$ cat src/rtl/fix2flt_pkg.sv
// Shared float32 definitions for the SZ float-side blocks.
// Holds field widths, exponent bias and the packed float32 layout.
package fix2flt_pkg;

    localparam int FLT_EXP_W = 8;
    localparam int FLT_MAN_W = 23;
    localparam int FLT_BIAS  = 127;

    typedef struct packed {
        logic                 sign;
        logic [FLT_EXP_W-1:0] exp;
        logic [FLT_MAN_W-1:0] man;
    } flt32_t;

endpackage

$ cat src/rtl/fix2flt_pipe_lzc_tree.sv
// Combinational leading-zero counter; an all-zero word counts as W.
// The highest set bit wins because later loop iterations override.
module lzc_tree #(
    parameter int W = 32,
    localparam int CW = $clog2(W + 1)
) (
    input  logic [W-1:0]  din,
    output logic [CW-1:0] cnt
);

    always_comb begin
        cnt = CW'(W);
        for (int i = 0; i < W; i++) begin
            if (din[i]) cnt = CW'(W - 1 - i);
        end
    end

endmodule

$ cat src/rtl/fix2flt_pipe.sv
// Four-stage fixed-point to float32 converter with valid/ready on both sides.
// Stages: sign/magnitude, leading-zero count, normalise, round-and-pack.
module fix2flt_pipe
    import fix2flt_pkg::*;
#(
    parameter int IN_W   = 32,
    parameter int FRAC_W = 0,
    parameter int SIGNED = 1
) (
    input  logic            clk,
    input  logic            rst,
    input  logic            s_valid,
    output logic            s_ready,
    input  logic [IN_W-1:0] s_data,
    output logic            m_valid,
    input  logic            m_ready,
    output logic [31:0]     m_data
);

    localparam int LZ_W  = $clog2(IN_W + 1);
    localparam int EXT_W = (IN_W > 26) ? IN_W : 26;
    localparam int EBASE = FLT_BIAS + IN_W - 1 - FRAC_W;

    generate
        if (IN_W < 2 || IN_W > 64 || FRAC_W < 0 || FRAC_W > 64 ||
            FLT_BIAS + IN_W - FRAC_W > 254 ||
            IN_W - 1 - FRAC_W < -126) begin : g_bad_params
            $error("fix2flt_pipe: illegal IN_W/FRAC_W combination");
        end
    endgenerate

    logic v1, v2, v3, v4;
    logic en1, en2, en3, en4;

    // A stage may load when empty or when its occupant moves on.
    assign en4 = !v4 || m_ready;
    assign en3 = !v3 || en4;
    assign en2 = !v2 || en3;
    assign en1 = !v1 || en2;

    assign s_ready = en1;
    assign m_valid = v4;

    always_ff @(posedge clk) begin
        if (rst) begin
            v1 <= 1'b0;
            v2 <= 1'b0;
            v3 <= 1'b0;
            v4 <= 1'b0;
        end else begin
            if (en1) v1 <= s_valid;
            if (en2) v2 <= v1;
            if (en3) v3 <= v2;
            if (en4) v4 <= v3;
        end
    end

    logic            sign_in;
    logic [IN_W-1:0] mag_in;

    assign sign_in = (SIGNED != 0) && s_data[IN_W-1];
    assign mag_in  = sign_in ? -s_data : s_data;

    logic            sign1, zero1;
    logic [IN_W-1:0] mag1;
    logic            sign2, zero2;
    logic [IN_W-1:0] mag2;
    logic [LZ_W-1:0] lz2;
    logic            sign3, zero3;
    logic [IN_W-1:0] norm3;
    logic [8:0]      exp3;
    logic [LZ_W-1:0] lz_c;

    lzc_tree #(.W(IN_W)) u_lzc (
        .din (mag1),
        .cnt (lz_c)
    );

    always_ff @(posedge clk) begin
        if (en1) begin
            sign1 <= sign_in;
            mag1  <= mag_in;
            zero1 <= (mag_in == '0);
        end
        if (en2) begin
            sign2 <= sign1;
            mag2  <= mag1;
            zero2 <= zero1;
            lz2   <= lz_c;
        end
        if (en3) begin
            sign3 <= sign2;
            zero3 <= zero2;
            norm3 <= mag2 << lz2;
            exp3  <= 9'(EBASE) - 9'(lz2);
        end
    end

    // Pad narrow words so guard and sticky always have a home.
    logic [EXT_W-1:0] ext;
    logic [23:0]      sig;
    logic             guard, sticky, inc;
    logic [24:0]      sum;
    flt32_t           res, out4;

    always_comb begin
        ext    = EXT_W'(norm3) << (EXT_W - IN_W);
        sig    = ext[EXT_W-1 -: 24];
        guard  = ext[EXT_W-25];
        sticky = |ext[EXT_W-26:0];
        inc    = guard && (sticky || sig[0]);
        sum    = {1'b0, sig} + 25'(inc);
        res      = '0;
        res.sign = sign3;
        res.exp  = sum[24] ? exp3[7:0] + 8'd1 : exp3[7:0];
        res.man  = sum[22:0];
        if (zero3) res = '0;
    end

    logic unused_bits;
    assign unused_bits = ^{sum[23], exp3[8]};

    always_ff @(posedge clk) begin
        if (rst) out4 <= '0;
        else if (en4) out4 <= res;
    end

    assign m_data = out4;

endmodule

$ cat config.mk
export PLATFORM = asap7
export DESIGN_NAME = fix2flt_pipe
export DESIGN_NICKNAME = d
export VERILOG_FILES = /design/src/rtl/fix2flt_pkg.sv /design/src/rtl/fix2flt_pipe_lzc_tree.sv /design/src/rtl/fix2flt_pipe.sv
export SDC_FILE = /design/constraint.sdc
export NUM_CORES = 1
export LEC_CHECK = 0
export BUFFER_PORTS_ARGS = -buffer_cell BUFx2_ASAP7_75t_R
export CORE_MARGIN = 1
export CORE_UTILIZATION = 55
export CORNER = WC
export CTS_CLUSTER_DIAMETER = 5
export CTS_CLUSTER_SIZE = 14
export DETAILED_ROUTE_END_ITERATION = 8
export GPL_TIMING_DRIVEN = 0
export PLACE_DENSITY_LB_ADDON = 0.3
export SKIP_CTS_REPAIR_TIMING = 1
export SYNTH_ARGS = -nofsm -noshare
export SYNTH_HDL_FRONTEND = slang
export SYNTH_HIERARCHICAL = 1
export SYNTH_MINIMUM_KEEP_SIZE = 0
export SYNTH_SLANG_ARGS = --single-unit
$ cat constraint.sdc
# times in ps, capacitances in fF
create_clock -name clk -period 575 [get_ports clk]
set_input_delay 115 -clock clk [delete_from_list [all_inputs] [get_ports clk]]
set_output_delay 115 -clock clk [all_outputs]
set_load 1 [all_outputs]
# After elaboration in Yosys (flattened, before gate mapping)
# Index checks and enable logic that the tools add are counted.
# totals
out_inout_bits,34
mem_count,0
mem_bits_ro,0
word_cells,79
mem_bits_rw,0
register_bits,152
latchBits,0
# op_classes
n_reduce_logical,17
multipliers,0
div_mod_pow,0
eq_ne,0
n_mux,34
bitwise_logic,0
n_shift,1
order_cmp,0
add_sub_neg,4
# op_table
op,n
$mux 5,15
$mux 32,2
$logic_not 32->1,1
$mux 4,8
$neg 32->32,1
$shl 32x6->32,1
$reduce_or 31->1,1
$add 24x1->25,1
$reduce_or 16->1,1
$mux 3,4
$add 8x1->8 const B,1
$mux 8,1
$reduce_or 8->1,1
$sub 8x6->8 const A,1
$reduce_or 7->1,1
$mux 6,1
$logic_or 1x1->1,5
$logic_not 1->1,4
$mux 2,2
$reduce_or 4->1,1
$reduce_or 2->1,1
$logic_and 1x1->1,1
$mux 1,1

# Depth between registers and ports, before layout
# Gate-level depths: netlist of the first run.
# logic_depth
ltp_word,31
ltp_mapped,11
mapped_depth_nobuf,10

# By module
# The synthesis of the first run kept the hierarchy.
# modules_own_cells
module,area_each_um2,cells_per_inst,seq_area_each_um2,instances
fix2flt_pipe,125.096,1024,44.323,1
lzc_tree,6.969,76,0.000,1

# Least setup slack after synthesis of the first run
# OpenSTA, ideal clock, no wires.
# synth_path
path_type,register -> register
startpoint,"register norm3[10], in the netlist ext[10]"
endpoint,register out4 (netlist bit m_data[30])
slack_ps,-4.6
setup_time_ps,29.8
arrival_time_ps,549.8
t_required_ps,545.2
stages_incl_launch_ff,9
cell_sequence,DFFHQNx1 > OR5x1 > OR4x1 > BUFx3 > OR4x1 > OR5x1 > OR3x1 > XNOR2x1 > OAI22x1
# synth_between
elab_chain_cells,3
# synth_lines
item,line_no,rtl
start: declaration,fix2flt_pipe.sv:70,logic [IN_W-1:0] norm3;
start signal: assignment,fix2flt_pipe.sv:94,norm3 <= mag2 << lz2;
$add 24x1->25,fix2flt_pipe.sv:112,"sum = {1'b0, sig} + 25'(inc);"
$mux 8,fix2flt_pipe.sv:115,res.exp = sum[24] ? exp3[7:0] + 8'd1 : exp3[7:0];
$mux 32,fix2flt_pipe.sv:117,if (zero3) res = '0;
end signal: assignment,fix2flt_pipe.sv:125,else if (en4) out4 <= res;
end: declaration,fix2flt_pipe.sv:104,"flt32_t res, out4;"
# Every way passes these cells.
# A chain may end at the register's enable or synchronous reset.

# Worst setup path in the final report of the first run
# layout_path
startpoint,"register norm3[8], in the netlist ext[8]"
endpoint,register out4 (netlist bit m_data[30])
# layout_between
elab_chain_cells,5
# layout_lines
item,line_no,rtl
$logic_or 1x1->1,fix2flt_pipe.sv:111,inc = guard && (sticky || sig[0]);
$logic_and 1x1->1,fix2flt_pipe.sv:111,
$add 24x1->25 *,fix2flt_pipe.sv:112,
$mux 8 *,fix2flt_pipe.sv:115,
$mux 32 *,fix2flt_pipe.sv:117,
# Every way passes the cells marked *; elsewhere a longest branch is shown, timed or not.

==> impl_results.md, run 1 <==
* Sw frac at between 30% and 40%
* I/O pin cnt at 70
* CTS buffer count at 17
* VDD IR max at about 0.0024 V
* Slew headroom at a little over half
* Fraction of layout cells with a size suffix above 1 at 42.2%
* CP bufs+invs at 1
* Initial Util at 55.6%
* Worst Skew at between 9 and 10 ps
* GR Overflow Total at 0
* Fin nets at approximately 1200
* Critical path arrival at 700 ps
* First-pass GRT wire length at between 4000 and 5000 um
* Setup Viol. Count Final at 4
* Asr flop ratio synth at 0%
* Sequential power share at slightly below 40%
* Cell variety after synth at 33
* Largest net degree at the start of global routing at 19
* Fill cell count at around 1300
* Mapped Cells at 1100
* GP Congestion at slightly above 0.6
* Fin. max-slew vios at 0
* Clock share of power at ~29%
* DIE HEIGHT at 17.5 um
* Synth top area share at 33.6%
* Mean Syn Cell Area at roughly 0.12 um^2
* Simple-gate portion of the synthesized area at between 20% and 30%
* Worst hold slack at roughly 11 ps
* H-tree level count at 4
* Routed wire length at roughly 3000 um
* Area of the die at around 300 um^2
* Port bufs at 69
* Row count at 57
* Startpoint Class: flop
* RSZ-0062 raised after global routing: yes
* Main combinational cell family by area after synthesis: compound AO/OA/AOI/OAI gates
* Crit-path cells: OR5x1 > OR4x1 > BUFx6f > OR4x1 > OR5x1 > OR3x1 > XNOR2x1 > OAI22x1
* Core area at approximately 240 um^2
* Per-cell routed wire length at ~2.2 um
* Dpl hpwl at roughly 2300 um
* CTS tree: done
* Area contributors post-synth: DFFHQNx1, OA21x2, OR3x1
* Ant. Diodes at 0
* Net Count, Synth at 1136
* Max incr delay on CP at 95 ps
* Final ANT Viol Nets at 0
* Adder-cell share of the synthesized area at 0%
* Top_reg_cell synth: DFFHQNx1
* Slew @ Worst Pin at about 150 ps
* Setup CP Type: flop to flop
* Fin crit share at 104%
* Root buf cell: BUFx4
* Clock sinks at 152
* Compound-Gate Fraction of Synth Area at 27.9%
* Vias per std cell at approximately 7.6
* Sw power at 275 uW
* Critical Path End Type: flop
* Critical path peak fanout at 7
* Sequential area share after synthesis at 33.6%
* Final core utilization at between 60% and 70%
* Setup WS post-layout at -23.8 ps
* Delay-heaviest family, CP: simple AND/OR/NAND/NOR gates
* Fmax at about 1700 MHz
* Setup TNS at -53.1 ps
* Die width at around 17 um
* PwrDens at between 5000 and 6000 nW/um^2
* Cell Area, Synth at ~130 um^2
* Worst Path Required at roughly 680 ps
* Clock-pin slew on the worst setup and hold paths at around 28 ps
* Area Growth Syn to Fin at 13.3%
* P_int at 586 uW
* Vias in the first global route at approximately 9100
* Flops & latches, synth at 152
* Cell taking the most area after synthesis: DFFHQNx1
* TritonRoute pass-1 iters at 4
* Status: complete, but fails checks
* Total number of vias at roughly 10000
* Maximum root-to-sink buffer count at 2
* Remaining DRCs at 0
* Ys Warns at 33
* Slowest-stage cell, CP: DFFHQNx1
* Final Hold Viols at 0
* XOR/XNOR share of the synthesized area at under 10%
* Final min period at ~600 ps
* Hold Path Class: input port to flop
* Initial detailed-routing violation count at around 270
* Max-cap violations at 0
* Failing checks: setup timing
* P_leak at around 1.7 uW
* GRT Overall Usage at a little under an eighth
* Worst skew pair latency at ~130 ps
* Comb pwr share at between 30% and 40%
-- cell families (layout without fill, tap and decap cells) --
group,after synthesis,after routing
flip-flops,152,152
buffers and inverters,237,354
XOR/XNOR,49,49
AND/OR/NAND/NOR,333,333
AO/OA/AOI/OAI,329,329
-- cells in the final DEF, fill, tap and decap left out, types with 3 or more instances in the layout --
cell type,n
AND4x1,8
AOI21x1,16
OAI21x1,9
CKINVDCx8,5
OA33x2,8
AO22x1,8
XOR2x2,9
INVx1,156
OR5x1,11
OA21x2,99
XNOR2x2,39
BUFx2,163
AND2x2,45
NAND2x1,60
OR4x1,25
AND3x1,8
NOR2x1,50
BUFx10,16
AO222x2,16
CKINVDCx6p67,3
AO21x1,80
AO32x1,13
DFFHQNx1,152
OR3x1,84
OAI22x1,19
OR2x2,39
OA211x2,55
-- registers in the layout, summed over array words and instances, names as in the netlist --
signal / flops
m_data: 32
zero3: 1
zero2: 1
mag2: 32
sign1: 1
lz2: 6
v1: 1
zero1: 1
exp3: 8
v3: 1
sign3: 1
sign2: 1
v2: 1
m_valid: 1
ext: 32
mag1: 32
-- power by group through the flow --
stage / combinational [uW] / clock, uW / sequential (uW)
6_report: 273 / 251 / 339
5_1_grt: 285 / 260 / 341
4_1_cts: 268 / 251 / 339
3_5_place_dp: 267 / 0 / 347
3_3_place_gp: 265 / 0 / 347
2_1_floorplan: 222 / 0 / 341
-- final timing paths --
check        startpoint    endpoint  slack [ps]  cells past startpoint
max              ext[8]  m_data[30]         -24                      8
min                 rst   m_data[3]          11                      2
max reg2reg      ext[8]  m_data[30]         -24                      8
min reg2reg  m_data[30]  m_data[30]          76                      1
-- metal layers --
layer  GRT usage (%)  wire (um)  part of all wire (%)  vias up
M1                 -          -                     -     3991
M2              25.3       1060                    36     5447
M3              26.3       1580                    54      580
M4              1.91        225                   7.7       76
M5              2.23         61                   2.1        0
M6                 0          0                     0        0
M7                 0          0                     0        -
-- final cells by class --
cell class | instances | area (um^2) | area share (%)
Tap cell | 114 | 3.32 | 2.22
Timing Repair Buffer | 86 | 6.27 | 4.19
Clock buffer | 18 | 3.81 | 2.54
Inverter | 158 | 7.26 | 4.85
Buffer | 78 | 5.76 | 3.85
Clock inverter | 14 | 4.05 | 2.71
Sequential cell | 152 | 44.3 | 29.6
Multi-Input combinational cell | 711 | 74.8 | 50.0
-- synth_stat cells, types with 2 or more instances --
library cell	instances
OAI21x1	9
OA31x2	2
AOI21x1	16
NAND2x1	60
AO222x2	16
DFFHQNx1	152
NOR2x1	51
OA33x2	8
XOR2x2	9
AO22x1	8
OA21x2	99
AO21x1	80
AND3x1	8
INVx1	157
BUFx2	78
OAI22x1	19
AND2x2	45
AO32x1	13
AOI211x1	2
OR4x1	25
OR2x2	39
OA211x2	55
OR3x1	84
OR5x1	11
AND4x1	8
XNOR2x2	39
-- worst register-to-register path: cells and delay by family (launching register included) --
kind                   cells  stage delay (ps)
XOR/XNOR                   1               38
buffers and inverters      1               34
flip-flops                 1               95
AND/OR/NAND/NOR            5              381
AO/OA/AOI/OAI              1               23
-- through the flow --
stage,instances,total power [uW],cell area [um^2],worst slack (ps)
detailed placement,1283,614,140,-39.3
global placement,1283,611,140,-31.7
CTS,1315,858,148,-118
floorplan,1100,563,132,-1.23
global route,1331,886,150,-31.7
finish,1331,863,150,-23.8
Power figures use the tool's default switching activity.
==> run 2: changes to the inputs <==
Settings changed: CORE_MARGIN 1 to 3.
==> run 2 against run 1 <==
  * The flow still finishes with violations (setup timing)
  * Largest power group unchanged
  * Wire length increased by 5.8%
  * Clock power increased by 16%
  * Setup slack gained 0.35 ps
  * Power up 4.6%
  * Register-to-register slack hardly changed
  * Combinational power barely moved
  * Worst hold slack better by 4.2 ps
==> impl_results.md, run 2 (synthesis results as in run 1) <==
* Core area at 234 um^2
* Slew @ Worst Pin at around 140 ps
* Sequential power share at between 30% and 40%
* Worst Path Required at slightly below 700 ps
* Area of the die at ~460 um^2
* DIE HEIGHT at 21.5 um
* Final Hold Viols at 0
* Fmax at approximately 1700 MHz
* Fin. max-slew vios at 0
* M2 WL at 1100 um
* Initial Util at 56.6%
* Setup WS post-layout at -23.5 ps
* R2R depth at 8
* WL M3 at 1600 um
* Final ANT Viol Nets at 0
* TritonRoute pass-1 iters at 4
* Sw power at roughly 280 uW
* Sw frac at between 30% and 40%
* Largest net degree at the start of global routing at 19
* Fin nets at 1241
* GP Congestion at between 0.5 and 0.6
* Fin crit share at 104%
* Remaining DRCs at 0
* Hold Path Stages at 2
* Hold Path Class: input port to flop
* Port bufs at between 60 and 70
* Post-route cell area at between 150 and 200 um^2
* Critical path peak fanout at 7
* Clock-pin slew on the worst setup and hold paths at between 20 and 30 ps
* Ant. Diodes at 0
* Worst hold slack at roughly 15 ps
* HP Start: rst
* Dpl hpwl at between 2000 and 2500 um
* Worst skew pair latency at approximately 130 ps
* Worst Skew at around 8.6 ps
* Fraction of layout cells with a size suffix above 1 at between 40% and 50%
* P_int at between 600 and 700 uW
* Vias per std cell at 7.57
* Slew headroom at a little under three fifths
* VDD IR max at approximately 0.0025 V
* Area after DPL at about 140 um^2
* Total number of vias at roughly 10000
* Comb pwr share at a little under a third
* GR Overflow Total at 0
* Die width at 21.5 um
* I/O pin cnt at 70
* CTS buffer count at 17
* Reg2reg start: ext[8]
* GRT Overall Usage at 7.83%
* CTS tree: done
* R2r endpoint: m_data[30]
* Vias in the first global route at a little over 9000
* Max-cap violations at 0
* Failing checks: setup timing
* H-tree level count at 4
* PwrDens at approximately 6000 nW/um^2
* P_leak at roughly 1.7 uW
* Most common cell after layout, fill and taps aside: BUFx2
* Clock sinks at between 150 and 200
* Initial detailed-routing violation count at ~300
* Worst Hold Path EP: m_data[3]
* Routed wire length at slightly above 3000 um
* First-pass GRT wire length at 4710 um
* RSZ-0062 raised after global routing: yes
* Critical path arrival at 697 ps
* Critical Path End Type: flop
* Most frequent cells in the layout: BUFx2, INVx1, DFFHQNx1, OA21x2, OR3x1
* Area Growth Syn to Fin at 14.1%
* Startpoint Class: flop
* Setup CP Type: flop to flop
* Final min period at about 600 ps
* Row count at 56
* M4 WL post-DR at 302 um
* Maximum root-to-sink buffer count at 2
* Root buf cell: BUFx4
* Status: complete, but fails checks
* Worst R2R Setup Slack at -23 ps
* Per-cell routed wire length at ~2.3 um
* Setup Viol. Count Final at 5
* Clock share of power at approximately a third
## run 2: cell type report
class	instances	area (um^2)
plain buffers	79	5.79
fillers	1263	82.9
clock buffers	21	5.12
clock inverters	11	3.82
multi-input cells	711	74.8
flip-flops and latches	152	44.3
inverters	158	7.26
well taps	112	3.27
repair buffers	86	6.27
## run 2: critical path, stage by stage, from the launching register on
cell and delay [ps]:
DFFHQNx1 94, OR5x1 91, OR4x1 64, BUFx3 37
OR4x1 72, OR5x1 92, OR3x1 59, XNOR2x1 37
OAI22x1 22
## run 2: metrics by stage
step / std cells / worst slack, ps / setup TNS (ps) / utilization, % / total power (uW)
after floorplan: 1100 / -1.23 / -1.23 / - / 563
after global placement: 1281 / -34.7 / -91.5 / 60.1 / 613
after detailed placement: 1281 / -35.7 / -106 / 60.1 / 616
after CTS: 1313 / -112 / -195 / 63.9 / 900
after global routing: 1330 / -34.0 / -116 / 64.5 / 928
final: 1330 / -23.5 / -58.7 / 64.5 / 903
## run 2: power groups by stage
stage / clock network (uW) / logic (uW) / registers (uW)
final: 290 / 274 / 339
after global routing: 300 / 286 / 341
after CTS: 291 / 269 / 339
after detailed placement: 0 / 269 / 347
after global placement: 0 / 267 / 346
after floorplan: 0 / 222 / 341
## run 2: worst max-delay path by stage
stage / startpoint / cells after the start / to
6_report: ext[8] / 8 / m_data[30]
3_5_place_dp: ext[7] / 8 / m_data[30]
4_1_cts: v3 / 6 / s_ready
2_1_floorplan: ext[7] / 8 / m_data[30]
3_3_place_gp: ext[7] / 8 / m_data[30]
5_1_grt: ext[9] / 8 / m_data[30]
## run 2: layer usage
metal / vias up / global-route usage, %
M7: - / 0
M2: 5426 / 16.7
M3: 568 / 17.0
M1: 3993 / -
M4: 82 / 1.98
M5: 2 / 1.96
M6: 0 / 0
